--- src/rtl/msrv32_machine_control.sv ---
// ----------------------------------------------------------------------------
// msrv32_machine_control
//
// Machine-mode trap controller for the msrv32 core. Watches the decoder's
// exception flags, the SYSTEM instruction fields (ECALL / EBREAK / MRET) and
// the enabled/pending machine interrupts, and sequences reset, trap entry and
// trap return with a four-state Moore FSM.
//
// Ports
//   clk_in, rst_in            clock; synchronous active-low reset
//   illegal_instr_in          decoder: illegal instruction
//   misaligned_load_in        decoder: misaligned load address
//   misaligned_store_in       decoder: misaligned store address
//   misaligned_instr_in       target PC not word aligned
//   opcode_6_to_2_in, funct3_in, funct7_in,
//   rs1_addr_in, rs2_addr_in, rd_addr_in
//                             instruction fields for SYSTEM decode
//   mie_in                    mstatus.MIE (global interrupt enable)
//   meie_in/mtie_in/msie_in   mie.MEIE/MTIE/MSIE
//   meip_in/mtip_in/msip_in   mip.MEIP/MTIP/MSIP
//   pc_src_out                00 boot, 01 mepc, 10 trap vector, 11 next PC
//   flush_out                 kill the instruction in flight
//   trap_taken_out            to decoder trap_taken_in
//   i_or_e_out, cause_out     mcause[31] and mcause[3:0]
//   set_cause_out             write mcause
//   set_epc_out               write mepc with current PC
//   mie_clear_out             MPIE <= MIE, MIE <= 0
//   mie_set_out               MIE <= MPIE
//   instret_inc_out           minstret increment
//
// Handshake: there is no valid/ready flow here. Every strobe output is a
// single-cycle pulse asserted for exactly the one cycle the FSM spends in the
// corresponding state; consumers act on it at the next rising edge.
// ----------------------------------------------------------------------------
module msrv32_machine_control (
   input  logic       clk_in,
   input  logic       rst_in,
   input  logic       illegal_instr_in,
   input  logic       misaligned_load_in,
   input  logic       misaligned_store_in,
   input  logic       misaligned_instr_in,
   input  logic [4:0] opcode_6_to_2_in,
   input  logic [2:0] funct3_in,
   input  logic [6:0] funct7_in,
   input  logic [4:0] rs1_addr_in,
   input  logic [4:0] rs2_addr_in,
   input  logic [4:0] rd_addr_in,
   input  logic       mie_in,
   input  logic       meie_in,
   input  logic       mtie_in,
   input  logic       msie_in,
   input  logic       meip_in,
   input  logic       mtip_in,
   input  logic       msip_in,
   output logic [1:0] pc_src_out,
   output logic       flush_out,
   output logic       trap_taken_out,
   output logic       i_or_e_out,
   output logic [3:0] cause_out,
   output logic       set_cause_out,
   output logic       set_epc_out,
   output logic       mie_clear_out,
   output logic       mie_set_out,
   output logic       instret_inc_out
);

   typedef enum logic [1:0] {
      RESET       = 2'b00,
      OPERATING   = 2'b01,
      TRAP_TAKEN  = 2'b10,
      TRAP_RETURN = 2'b11
   } state_t;

   // Current state is kept in a plainly named signal so checkers can bind to it.
   state_t state;
   state_t next_state;

   logic       sys;
   logic       ecall;
   logic       ebreak;
   logic       mret;
   logic       mei;
   logic       msi;
   logic       mti;
   logic       irq;
   logic       exc;
   logic       trap_req;
   logic       next_i_or_e;
   logic [3:0] next_cause;

   // SYSTEM / PRIV encodings. WFI and other funct3=000 forms fall through
   // every decode below and behave as a NOP.
   assign sys    = (opcode_6_to_2_in == 5'b11100) && (funct3_in == 3'b000) &&
                   (rs1_addr_in == 5'd0) && (rd_addr_in == 5'd0);
   assign ecall  = sys && (funct7_in == 7'b0000000) && (rs2_addr_in == 5'd0);
   assign ebreak = sys && (funct7_in == 7'b0000000) && (rs2_addr_in == 5'd1);
   assign mret   = sys && (funct7_in == 7'b0011000) && (rs2_addr_in == 5'd2);

   // Interrupt sources already qualified by their enables and global MIE.
   assign mei = mie_in & meie_in & meip_in;
   assign msi = mie_in & msie_in & msip_in;
   assign mti = mie_in & mtie_in & mtip_in;
   assign irq = mei | msi | mti;

   assign exc = illegal_instr_in | misaligned_instr_in | misaligned_load_in |
                misaligned_store_in | ecall | ebreak;

   assign trap_req = irq | exc;

   // Cause selection: interrupts first, then exceptions in fixed priority.
   always_comb begin
      next_i_or_e = 1'b0;
      next_cause  = 4'd0;
      if (mei) begin
         next_i_or_e = 1'b1;
         next_cause  = 4'd11;
      end else if (msi) begin
         next_i_or_e = 1'b1;
         next_cause  = 4'd3;
      end else if (mti) begin
         next_i_or_e = 1'b1;
         next_cause  = 4'd7;
      end else if (misaligned_instr_in) begin
         next_cause  = 4'd0;
      end else if (illegal_instr_in) begin
         next_cause  = 4'd2;
      end else if (ebreak) begin
         next_cause  = 4'd3;
      end else if (ecall) begin
         next_cause  = 4'd11;
      end else if (misaligned_load_in) begin
         next_cause  = 4'd4;
      end else if (misaligned_store_in) begin
         next_cause  = 4'd6;
      end
   end

   // Next-state logic. Inputs only matter while OPERATING; a trap request
   // always beats a simultaneous MRET.
   always_comb begin
      next_state = state;
      case (state)
         RESET:       next_state = OPERATING;
         OPERATING: begin
            if (trap_req) begin
               next_state = TRAP_TAKEN;
            end else if (mret) begin
               next_state = TRAP_RETURN;
            end
         end
         TRAP_TAKEN:  next_state = OPERATING;
         TRAP_RETURN: next_state = OPERATING;
         default:     next_state = RESET;
      endcase
   end

   // State and mcause register. Cause is captured only on trap entry.
   always_ff @(posedge clk_in) begin
      if (!rst_in) begin
         state      <= RESET;
         i_or_e_out <= 1'b0;
         cause_out  <= 4'd0;
      end else begin
         state <= next_state;
         if ((state == OPERATING) && trap_req) begin
            i_or_e_out <= next_i_or_e;
            cause_out  <= next_cause;
         end
      end
   end

   // Moore outputs; instret_inc additionally needs the current trap request
   // so that a trapping instruction is not counted as retired.
   always_comb begin
      pc_src_out      = 2'b11;
      flush_out       = 1'b0;
      trap_taken_out  = 1'b0;
      set_cause_out   = 1'b0;
      set_epc_out     = 1'b0;
      mie_clear_out   = 1'b0;
      mie_set_out     = 1'b0;
      instret_inc_out = 1'b0;
      case (state)
         RESET: begin
            pc_src_out = 2'b00;
            flush_out  = 1'b1;
         end
         OPERATING: begin
            pc_src_out      = 2'b11;
            instret_inc_out = ~trap_req;
         end
         TRAP_TAKEN: begin
            pc_src_out     = 2'b10;
            flush_out      = 1'b1;
            trap_taken_out = 1'b1;
            set_cause_out  = 1'b1;
            set_epc_out    = 1'b1;
            mie_clear_out  = 1'b1;
         end
         TRAP_RETURN: begin
            pc_src_out  = 2'b01;
            flush_out   = 1'b1;
            mie_set_out = 1'b1;
         end
         default: begin
            pc_src_out = 2'b00;
            flush_out  = 1'b1;
         end
      endcase
   end

endmodule

--- config.mk ---
export PLATFORM = ihp-sg13g2
export DESIGN_NAME = msrv32_machine_control
export DESIGN_NICKNAME = d
export VERILOG_FILES = /design/src/rtl/msrv32_machine_control.sv
export SDC_FILE = /design/constraint.sdc
export NUM_CORES = 1
export LEC_CHECK = 0
export ABC_AREA = 1
export BUFFER_PORTS_ARGS = -buffer_cell sg13g2_buf_2
export CAP_MARGIN = 20
export CORE_AREA = 22 22 85 88
export DETAILED_ROUTE_END_ITERATION = 8
export DIE_AREA = 0 0 107 110
export PLACE_DENSITY_LB_ADDON = 0.25
export SLEW_MARGIN = 20
export SYNTH_ARGS = -nofsm -noshare
export SYNTH_HDL_FRONTEND = slang
export SYNTH_SLANG_ARGS = --single-unit
--- constraint.sdc ---
create_clock -name clk_in -period 1.8 [get_ports clk_in]
set_input_delay 0.18 -clock clk_in [delete_from_list [all_inputs] [get_ports clk_in]]
set_output_delay 0.18 -clock clk_in [all_outputs]
set_load 0.05 [all_outputs]
* Yosys cells after proc, flatten, opt, wreduce, memory -nomap -nowiden
Cells that the tools add are included.
** Cells by class
- Add/subtract/negate cells :: 0
- $mul :: 0
- Divide/modulo/power cells :: 0
- $lt $le $gt $ge :: 0
- Equality and inequality tests :: 8
- Shift-type cells :: 0
- Multiplexer cells :: 20
- Bitwise logic cells :: 15
- Reductions and logical operators :: 16
** Operator list (number)
- 2-to-1 mux 4 bit :: 7
- zero test 5 bit :: 3
- logical AND 1 bit :: 9
- bitwise OR 1 bit :: 8
- case mux 2 bit (4 select lines) :: 1
- == test 7 x 5 -> 1 bit (second input constant) :: 1
- zero test 7 bit :: 1
- 2-to-1 mux 1 bit :: 7
- bitwise AND 1 bit :: 6
- 2-to-1 mux 3 bit :: 2
- == test 5 x 1 -> 1 bit (second input constant) :: 1
- == test 5 x 2 -> 1 bit (second input constant) :: 1
- == test 5 bit (second input constant) :: 1
- == test 2 bit (second input constant) :: 2
- 2-to-1 mux 2 bit :: 2
- case mux 2 bit (2 select lines) :: 1
- zero test 3 bit :: 1
- inequality test 3 bit (second input constant) :: 1
- OR reduction 3 bit :: 1
- == test 2 x 1 -> 1 bit (second input constant) :: 1
- zero test 2 bit :: 1
- NOT 1 bit :: 1
** Word-level totals
- Flip-flop bits (word level) :: 7
- Latch bits :: 0
- Memory bits (writable) :: 0
- Memory bits (read-only) :: 0
- Input bits :: 43
- Output and inout port bits :: 14
- Word-level logic and storage cells :: 62
- Memories kept :: 0

* Longest topological paths before layout
Gate-level depths: netlist of run 1.
- Depth in word-level cells :: 13
- Gate-level depth with buffers :: 10
- Mapped depth without buffers :: 10

* Least setup slack after synthesis of run 1
No wires, ideal clock.
- Path kind :: register to output
- From :: register state[1]
- To :: output pc_src_out[1]
- Arrival :: 0.906 ns
- Data required time :: 1.620 ns
- Setup slack :: 0.714 ns
- Stages on the path, launching flop included :: 3
- Buffers on the path :: 0
- Path through :: dfrbpq_1 nor2b_1 nand2b_1
** On the way
- Longest elaborated chain between the ends :: 2
- Elaborated cells between the ends (all ways) :: 5
- Those cells by class :: eq/ne: 3; mux: 1; reduce/logical: 1
** Ends and longest elaborated chain
- start: declaration :: line 75 : state_t state;
- start signal: assignment :: line 164 : state <= next_state;
- == test 2 bit (tied with other cells) :: line 183 : case (state)
- case mux 2 bit (4 select lines) * :: line 183
- end: declaration :: line 55 : output logic [1:0] pc_src_out,
Mark *: on every way between the ends. The rest lies on a longest branch, timed or not.

* Worst setup path in the final report of run 1
- From :: register state[0]
- To :: output instret_inc_out
** On the way
- Longest elaborated chain between the ends :: 2
** Ends and longest elaborated chain
- == test 2 x 1 -> 1 bit :: line 183
- 2-to-1 mux 1 bit :: line 183
- end: declaration :: line 64 : output logic instret_inc_out
Every way passes these cells.

==> flow_summary.yaml, run 1 <==
clock_network:
  insertion_delay_ns: 0.15
  cts_tree: "done"
  cts_buffer_depth: 2
  post_cts_resize_count: 0
  cts.hold.buffers_added: 0
  cts_setup_buffers: 0
  cts_buffers: 3
  htreeDepth: 1
  clkSinkCount: 7
  clkSlewWorstSetupHoldPaths_ns: 0.04
  cts-root-buf: "buf_2"
critical_path:
  criticalPathCategory: "flip-flop to output pin"
  arrival_ns: 1.01
  timing.critical_path.fanout_max: 4
  crit_path_end_kind: "output pin"
  startpoint_type: "flip-flop"
  required_ns: 1.62
sta:
  rsz0062_at_grt: "no"
  finalCritPeriodShare_pct: 66.2
  fanout_violations: 0
  period_minus_slack_ns: 1.19
  fin_setup_tns_ns: 0
  hold_violations: 0
  setup_viol: 0
  slew_headroom_pct: 93.0
  worstMarginPinSlew_ns: 0.176
  slew_viol_final: 0
  skew_ns: 0.000457
  timing.fmax_mhz: 839
pwr:
  p_leak_nw: 153
  finalPower_uw: 416
  ir_worst_vdd_uv: 1110
  p_per_area_nw_per_um2: 248
grt:
  grt_antenna_before_repair: 0
  grt_usage_pct: 4.30
  grt_pass1_wl_um: 5240
  gr-total-overflow: 0
  grt_pass1_vias: 795
  grt_max_degree: 7
floorplan:
  die_area_um2: 11800
  die_width_um: 107
  design.portCount: 57
  rows: 17
  die-height_um: 110
  taps: 0
  core_um2: 4040
  start_util_pct: 27.8
run_status:
  status: "finished, final reports clean"
synth:
  yosysWarnings: 1
  postSynthAreaPerCell_um2: 11.3
  ys_seq_area_share_pct: 30.5
  ys_types: 21
  ys_ff_latch: 7
  synthCells: 99
  syn_area_um2: 1120
finish:
  areaGrowthSynthToFinish_pct: 49.4
  nets: 205
  n_antenna_cell: 0
  mostFrequentLayoutCells: "buf_2, nand2_1, inv_1, nor2_1, nand3_1"
  drive_gt1_share_pct: 49.1
  final_core_util_pct: 41.5
  final_common_cell: "buf_2"
detailed_routing:
  drt_pass1_iterations: 4
  vias: 726
  wl_per_cell_um: 21.5
  drcViolationCount: 0
  vias_per_cell: 4.51
  wl_um: 3470
  drtIter0Drc: 46
  antenna_left: 0
placed_design:
  io_buffers: 56
  dp_hpwl_um: 3170
  gp_congestion: 0.557
worst_hold_path:
  min_path_type: "primary input to flip-flop"
job:
  cap_violations: 0
worst paths after layout:
path | startpoint | end | slack (ns) | cells after the start
max | state[0] | instret_inc_out | 0.61 | 6
min | rst_in | cause_out[2] | 0.19 | 3
max reg2reg | state[0] | cause_out[2] | 0.74 | 8
min reg2reg | cause_out[0] | cause_out[0] | 0.31 | 2
Yosys cell counts (all sizes together):
cell | number | share of area [%]
nand2 | 24 | 18
inv | 15 | 7.9
or3 | 1 | 1.1
nor3 | 4 | 3.9
buf | 4 | 2.6
nor2b | 2 | 1.9
o21ai | 3 | 2.4
a21oi | 8 | 6.5
nand2b | 1 | 0.81
nand3b | 1 | 1.1
tiehi | 1 | 0.65
nor4 | 1 | 0.97
nor2 | 18 | 14
dfrbpq | 7 | 31
nand3 | 9 | 7.3
metrics by stage:
step	instances	hold WS (ns)	area [um2]	setup slack (ns)
after global placement	157	0.297	1650	0.645
after CTS	161	0.183	1680	0.593
after detailed placement	157	0.300	1650	0.604
after global routing	161	0.191	1680	0.520
after floorplan	105	0.267	1170	0.714
final	161	0.187	1680	0.608
per-layer routing:
metal   wire [um]  up-vias  track usage (%)
Metal3       1520        4             6.66
Metal5          0        -                0
Metal4         15        0                0
Metal1          -      430                -
Metal2       1930      292             11.0
state kept, by name (all words and copies together) (netlist names):
register and flops:
cause_out 4, state 2, i_or_e_out 1
power breakdown:
part / internal [mW] / switching [mW]
sequential: 0.222 / 0.00335
combinational: 0.0482 / 0.0721
clock: 0.0345 / 0.0359
critical path, stage by stage, from the launching register on:
cell,delay (ns)
dfrbpq_1,0.21
nor2b_2,0.15
nand3_1,0.08
nor3_1,0.14
nand2_2,0.10
inv_1,0.04
buf_2,0.14
logic make-up (layout without fill, tap and decap cells):
kind of cell    count (synthesis)  after routing  share of synthesized area, %
buf+inv                        19             75                          10.5
flops                           7              7                          30.5
compound gates                 11             11                          8.89
other cells                     1              7                         0.646
simple gates                   61             61                          49.4
cell type report:
cell class	instances	area (um2)
tie cells	7	50.8
flip-flops and latches	7	343
multi-input cells	72	655
clock inverters	1	5.44
clock buffers	3	27.2
repair buffers	56	508
fillers	280	2360
inverters	15	88.9
Power figures use the tool's default switching activity.
==> run 2, diff against run 1 <==
Clock period 1.8 ns to 1 ns, I/O delays scaled along.
==> run 2 against run 1 <==
Compared with the run above:
- core utilization up 3.5 points
- via count increased by 3.9%
- critical endpoint is now cause_out[1]
- worst setup slack worse by 0.64 ns
- die area is the same
- the flow now finishes with violations (negative setup slack)
- power grew 83%
==> flow_summary.yaml, run 2 (synthesized netlist as in run 1, its figures left out) <==
clock_network:
  cts_buffer_depth: 2
  cts_buffers: 3
  clkSinkCount: 7
  htreeDepth: 1
  cts.hold.buffers_added: 0
  insertion_delay_ns: 0.15
  cts_tree: "done"
  clkSlewWorstSetupHoldPaths_ns: 0.04
  cts-root-buf: "buf_2"
sta:
  fanout_violations: 0
  skew_ns: 0.00141
  hold_violations: 0
  rsz0062_at_grt: "yes"
  finalCritPeriodShare_pct: 103
  worstMarginPinSlew_ns: 0.159
  slew_viol_final: 0
  period_minus_slack_ns: 1.03
  slew_headroom_pct: 93.7
  setup_ws_ns: -0.0318
  whs_ns: 0.109
  setup_viol: 4
  timing.fmax_mhz: 969
  fin_setup_tns_ns: -0.0604
grt:
  grt_usage_pct: 4.22
  grt_antenna_before_repair: 0
  grt_max_degree: 7
  gr-total-overflow: 0
  grt_pass1_wl_um: 5280
  grt_pass1_vias: 782
detailed_routing:
  vias: 754
  wl_per_cell_um: 19.8
  drcViolationCount: 0
  drt_pass1_iterations: 2
  vias_per_cell: 4.33
  antenna_left: 0
  wl_um: 3440
  drtIter0Drc: 49
floorplan:
  taps: 0
  die_width_um: 107
  rows: 17
  start_util_pct: 27.8
  core_um2: 4040
  die-height_um: 110
  die_area_um2: 11800
  design.portCount: 57
run_status:
  violations: "negative setup slack"
  status: "finished, violations left"
critical_path:
  slowest_delay_ns: 0.18
  crit_path_end_kind: "flip-flop"
  crit_slowest_cell: "dfrbpq_1"
  criticalPathCategory: "flip-flop to flip-flop"
  crit_top_cell: "nand2_2"
  arrival_ns: 1.06
  crit_family: "simple AND/OR/NAND/NOR gates"
  required_ns: 1.03
  cp_num_buf_inv: 2
  worstPathCellList: "nor2b_2 > nand3_1 > nor3_2 > nand2_2 > buf_2 > nand2_2 > buf_1 > nand2_2 > a21oi_1"
  timing.critical_path.fanout_max: 6
  startpoint_type: "flip-flop"
pwr:
  swShare_pct: 26.7
  seq_power_share_pct: 53.2
  p_comb_share_pct: 30.6
  pwr-share-clk_pct: 16.2
  p_leak_nw: 145
  p_int_uw: 557
  p_sw_uw: 203
  ir_worst_vdd_uv: 1710
  p_per_area_nw_per_um2: 418
finish:
  final_common_cell: "buf_2"
  fin_cells: 174
  fillers: 272
  nets: 218
  n_antenna_cell: 0
  regArea_um2: 343
  areaGrowthSynthToFinish_pct: 62.0
  largest_reg_flops: 4
  top_register: "cause_out"
  drive_gt1_share_pct: 50.6
  multi_input_comb_area_um2: 682
  mostFrequentLayoutCells: "buf_2, nand2_1, inv_1, buf_1, nand2_2"
  largestRegisters: "cause_out x4, state x2, i_or_e_out x1"
worst_hold_path:
  min_path_type: "primary input to flip-flop"
placed_design:
  io_buffers: 56
  dp_hpwl_um: 3170
  dp_cells: 166
  gp_congestion: 0.552
job:
  cap_violations: 0
## run 2: path summary, 6_finish.rpt
check,startpoint,endpoint,slack [ns],cells past startpoint
max,state[0],cause_out[1],-0.03,9
min,rst_in,cause_out[2],0.11,3
max reg2reg,state[0],cause_out[1],-0.03,9
min reg2reg,cause_out[1],cause_out[1],0.30,2
## run 2: timing repair
action | CTS | global route
setup buffers | 1 | 3
hold endpoints to repair | 0 | 0
pin swaps | 4 | 3
setup endpoints to repair | 2 | 7
gates resized for setup | 5 | 5
## run 2: cell type report
type / count / area share [%]
multi-input cells: 72 / 37.5
repair buffers: 69 / 34.1
flip-flops and latches: 7 / 18.8
inverters: 15 / 4.99
tie cells: 7 / 2.79
clock buffers: 3 / 1.50
clock inverters: 1 / 0.299
## run 2: through the flow
stage / total power, mW / worst slack [ns] / cell area, um2 / util (%)
2_1_floorplan: 0.535 / 0.0355 / 1170 / -
3_3_place_gp: 0.630 / -0.00264 / 1710 / 42.4
3_5_place_dp: 0.634 / -0.0254 / 1710 / 42.4
4_1_cts: 0.761 / -0.0350 / 1780 / 44.1
5_1_grt: 0.802 / -0.106 / 1820 / 45.0
6_report: 0.761 / -0.0318 / 1820 / 45.0
## run 2: tightest hold or removal path, delay by kind of cell
family	cells	cell delay [ns]
AOI/OAI and AO/OA	1	0.04
and+or+nand+nor	1	0.03
buffers and inverters	1	0.06
## run 2: routing by layer
metal | wire, um | global-route usage (%) | up-vias
Metal2 | 1950 | 10.9 | 299
Metal3 | 1490 | 6.43 | 0
Metal1 | - | - | 455
Metal4 | 0 | 0 | 0
Metal5 | 0 | 0 | -
## run 2: power by group through the flow
stage                     logic (mW)  clock network [mW]  registers (mW)
after floorplan                0.106                   0           0.429
after global placement         0.221                   0           0.409
after detailed placement       0.225                   0           0.409
after CTS                      0.227               0.130           0.404
after global routing           0.254               0.143           0.405
final                          0.233               0.123           0.405
==> run 3, diff against run 2 <==
Settings changed: CAP_MARGIN 20 to 15, PLACE_DENSITY set to 0.74, PLACE_DENSITY_LB_ADDON 0.25 to not set.
==> run 3 against run 2 <==
Compared with the run above:
- the flow still finishes with violations (negative setup slack)
- sequential power is essentially flat
- clock power grew 3%
- register-to-register slack barely moved
- wire length grew 2.4%
- critical endpoint is now cause_out[3]
- largest power group unchanged
==> flow_summary.yaml, run 3 (synthesized netlist as in run 1, its figures left out) <==
run_status:
  status: "finished, violations left"
  violations: "negative setup slack"
sta:
  timing.fmax_mhz: 977
  hold_violations: 0
  worstMarginPinSlew_ns: 0.155
  rsz0062_at_grt: "yes"
  fanout_violations: 0
  finalCritPeriodShare_pct: 102
  skew_ns: 0.00414
  period_minus_slack_ns: 1.02
  setup_ws_ns: -0.0235
  setup_viol: 3
  slew_headroom_pct: 93.8
  slew_viol_final: 0
grt:
  grt_pass1_wl_um: 5470
  grt_max_degree: 7
  grt_pass1_vias: 839
  grt_usage_pct: 4.49
  gr-total-overflow: 0
  grt_antenna_before_repair: 0
critical_path:
  r2r-start: "state[0]"
  crit_slowest_cell: "dfrbpq_1"
  slowest_delay_ns: 0.19
  crit_family: "simple AND/OR/NAND/NOR gates"
  arrival_ns: 1.06
  reg2reg_to: "cause_out[3]"
  crit_top_cell: "nand2_2"
  cp-endpoint: "cause_out[3]"
  criticalPathCategory: "flip-flop to flip-flop"
  crit_start: "state[0]"
  timing.critical_path.fanout_max: 6
  rrSetupSlack_ns: -0.02
  cp_num_cells: 9
  cp_num_buf_inv: 2
  r2r_cells: 9
  required_ns: 1.03
  startpoint_type: "flip-flop"
  worstPathCellList: "nor2b_2 > nand3_1 > nor3_2 > nand2_2 > buf_2 > nand2_2 > buf_1 > nand2_2 > a21oi_2"
  crit_path_end_kind: "flip-flop"
placed_design:
  dp_hpwl_um: 3180
  dp_cells: 175
  preCtsSetupSlack_ns: -0.0310
  gp_congestion: 0.524
  io_buffers: 56
finish:
  nets: 225
  drive_gt1_share_pct: 48.6
  areaGrowthSynthToFinish_pct: 66.7
  fin_cells: 181
  largest_reg_flops: 4
  largestRegisters: "cause_out x4, state x2, i_or_e_out x1"
  mostFrequentLayoutCells: "buf_2, buf_1, nand2_1, inv_1"
  top_register: "cause_out"
  final_core_util_pct: 46.3
  final_common_cell: "buf_2"
  n_antenna_cell: 0
clock_network:
  cts_buffers: 3
  cts_buffer_depth: 2
  clkSinkCount: 7
  clkSlewWorstSetupHoldPaths_ns: 0.05
  cts-root-buf: "buf_2"
  cts_tree: "done"
  insertion_delay_ns: 0.15
  htreeDepth: 1
pwr:
  swShare_pct: 27.0
  pwr-share-clk_pct: 16.5
  p_per_area_nw_per_um2: 410
  ir_worst_vdd_uv: 4430
  p_sw_uw: 207
  p_int_uw: 560
  p_leak_nw: 138
  p_comb_share_pct: 30.7
  seq_power_share_pct: 52.7
worst_hold_path:
  min_path_type: "primary input to flip-flop"
floorplan:
  die-height_um: 110
  rows: 17
  die_width_um: 107
  die_area_um2: 11800
  start_util_pct: 27.8
  taps: 0
  core_um2: 4040
  design.portCount: 57
detailed_routing:
  drcViolationCount: 0
  vias: 784
  drtIter0Drc: 23
  drt_pass1_iterations: 3
  vias_per_cell: 4.33
  wl_per_cell_um: 19.5
  wl_um: 3520
  antenna_left: 0
job:
  cap_violations: 0
==> run 3: cell types whose count changed in the layout (fill, tap and decap cells not counted) <==
cell / before / now
buf_1: 11 / 18
a21oi_1: 7 / 6
a21oi_2: 1 / 2
nand2_1: 14 / 15
nand2_2: 10 / 9
==> run 3: power groups by stage <==
| stage | sequential [mW] | clock (mW) | combinational (mW) |
|---|---|---|---|
| 2_1_floorplan | 0.429 | 0 | 0.106 |
| 3_3_place_gp | 0.409 | 0 | 0.228 |
| 3_5_place_dp | 0.410 | 0 | 0.230 |
| 4_1_cts | 0.404 | 0.131 | 0.234 |
| 5_1_grt | 0.405 | 0.141 | 0.256 |
| 6_report | 0.405 | 0.127 | 0.236 |
==> run 3: what timing repair did <==
| item | in CTS | in global routing |
|---|---|---|
| resized for setup | 5 | 5 |
| hold buffers | 0 | 0 |
| cloned | 0 | 0 |
| pin swaps | 3 | 3 |
| endpoints found under the setup margin | 3 | 7 |
| setup buffers | 1 | 1 |
==> run 3: per-layer routing <==
| metal | up-vias | global-route usage, % | wire length, um |
|---|---|---|---|
| Metal1 | 470 | - | - |
| Metal2 | 312 | 12.1 | 2200 |
| Metal5 | - | 0 | 0 |
| Metal3 | 2 | 6.50 | 1310 |
| Metal4 | 0 | 0 | 10 |
==> run 3: worst min path at each step <==
stage	from	to	depth (start not counted)
final	rst_in	cause_out[2]	3
after floorplan	rst_in	cause_out[2]	2
after CTS	rst_in	cause_out[2]	3
after global placement	rst_in	cause_out[2]	3
after detailed placement	rst_in	cause_out[2]	3
after global routing	rst_in	cause_out[2]	3
==> run 3: layout make-up <==
cell class | count | area (um2)
sequential | 7 | 343
inverter | 15 | 90.7
timing repair buffer | 76 | 671
fill | 292 | 2170
clock inverter | 1 | 5.44
multi-input combinational | 72 | 684
clock buffer | 3 | 27.2
tie | 7 | 50.8
==> run 3: per-stage QoR <==
stage / total power, mW / hold WS (ns) / instance area (um2) / setup TNS (ns)
global route: 0.803 / 0.109 / 1870 / -0.570
floorplan: 0.535 / 0.187 / 1170 / 0
CTS: 0.770 / 0.108 / 1850 / -0.258
detailed placement: 0.640 / 0.274 / 1780 / -0.0455
finish: 0.767 / 0.116 / 1870 / -0.0419
global placement: 0.637 / 0.268 / 1780 / -0.0269
==> run 3: tightest hold or removal path: cells and delay by family <==
family                 cells  cell delay [ns]
AOI/OAI and AO/OA          1             0.04
buffers and inverters      1             0.06
and+or+nand+nor            1             0.04
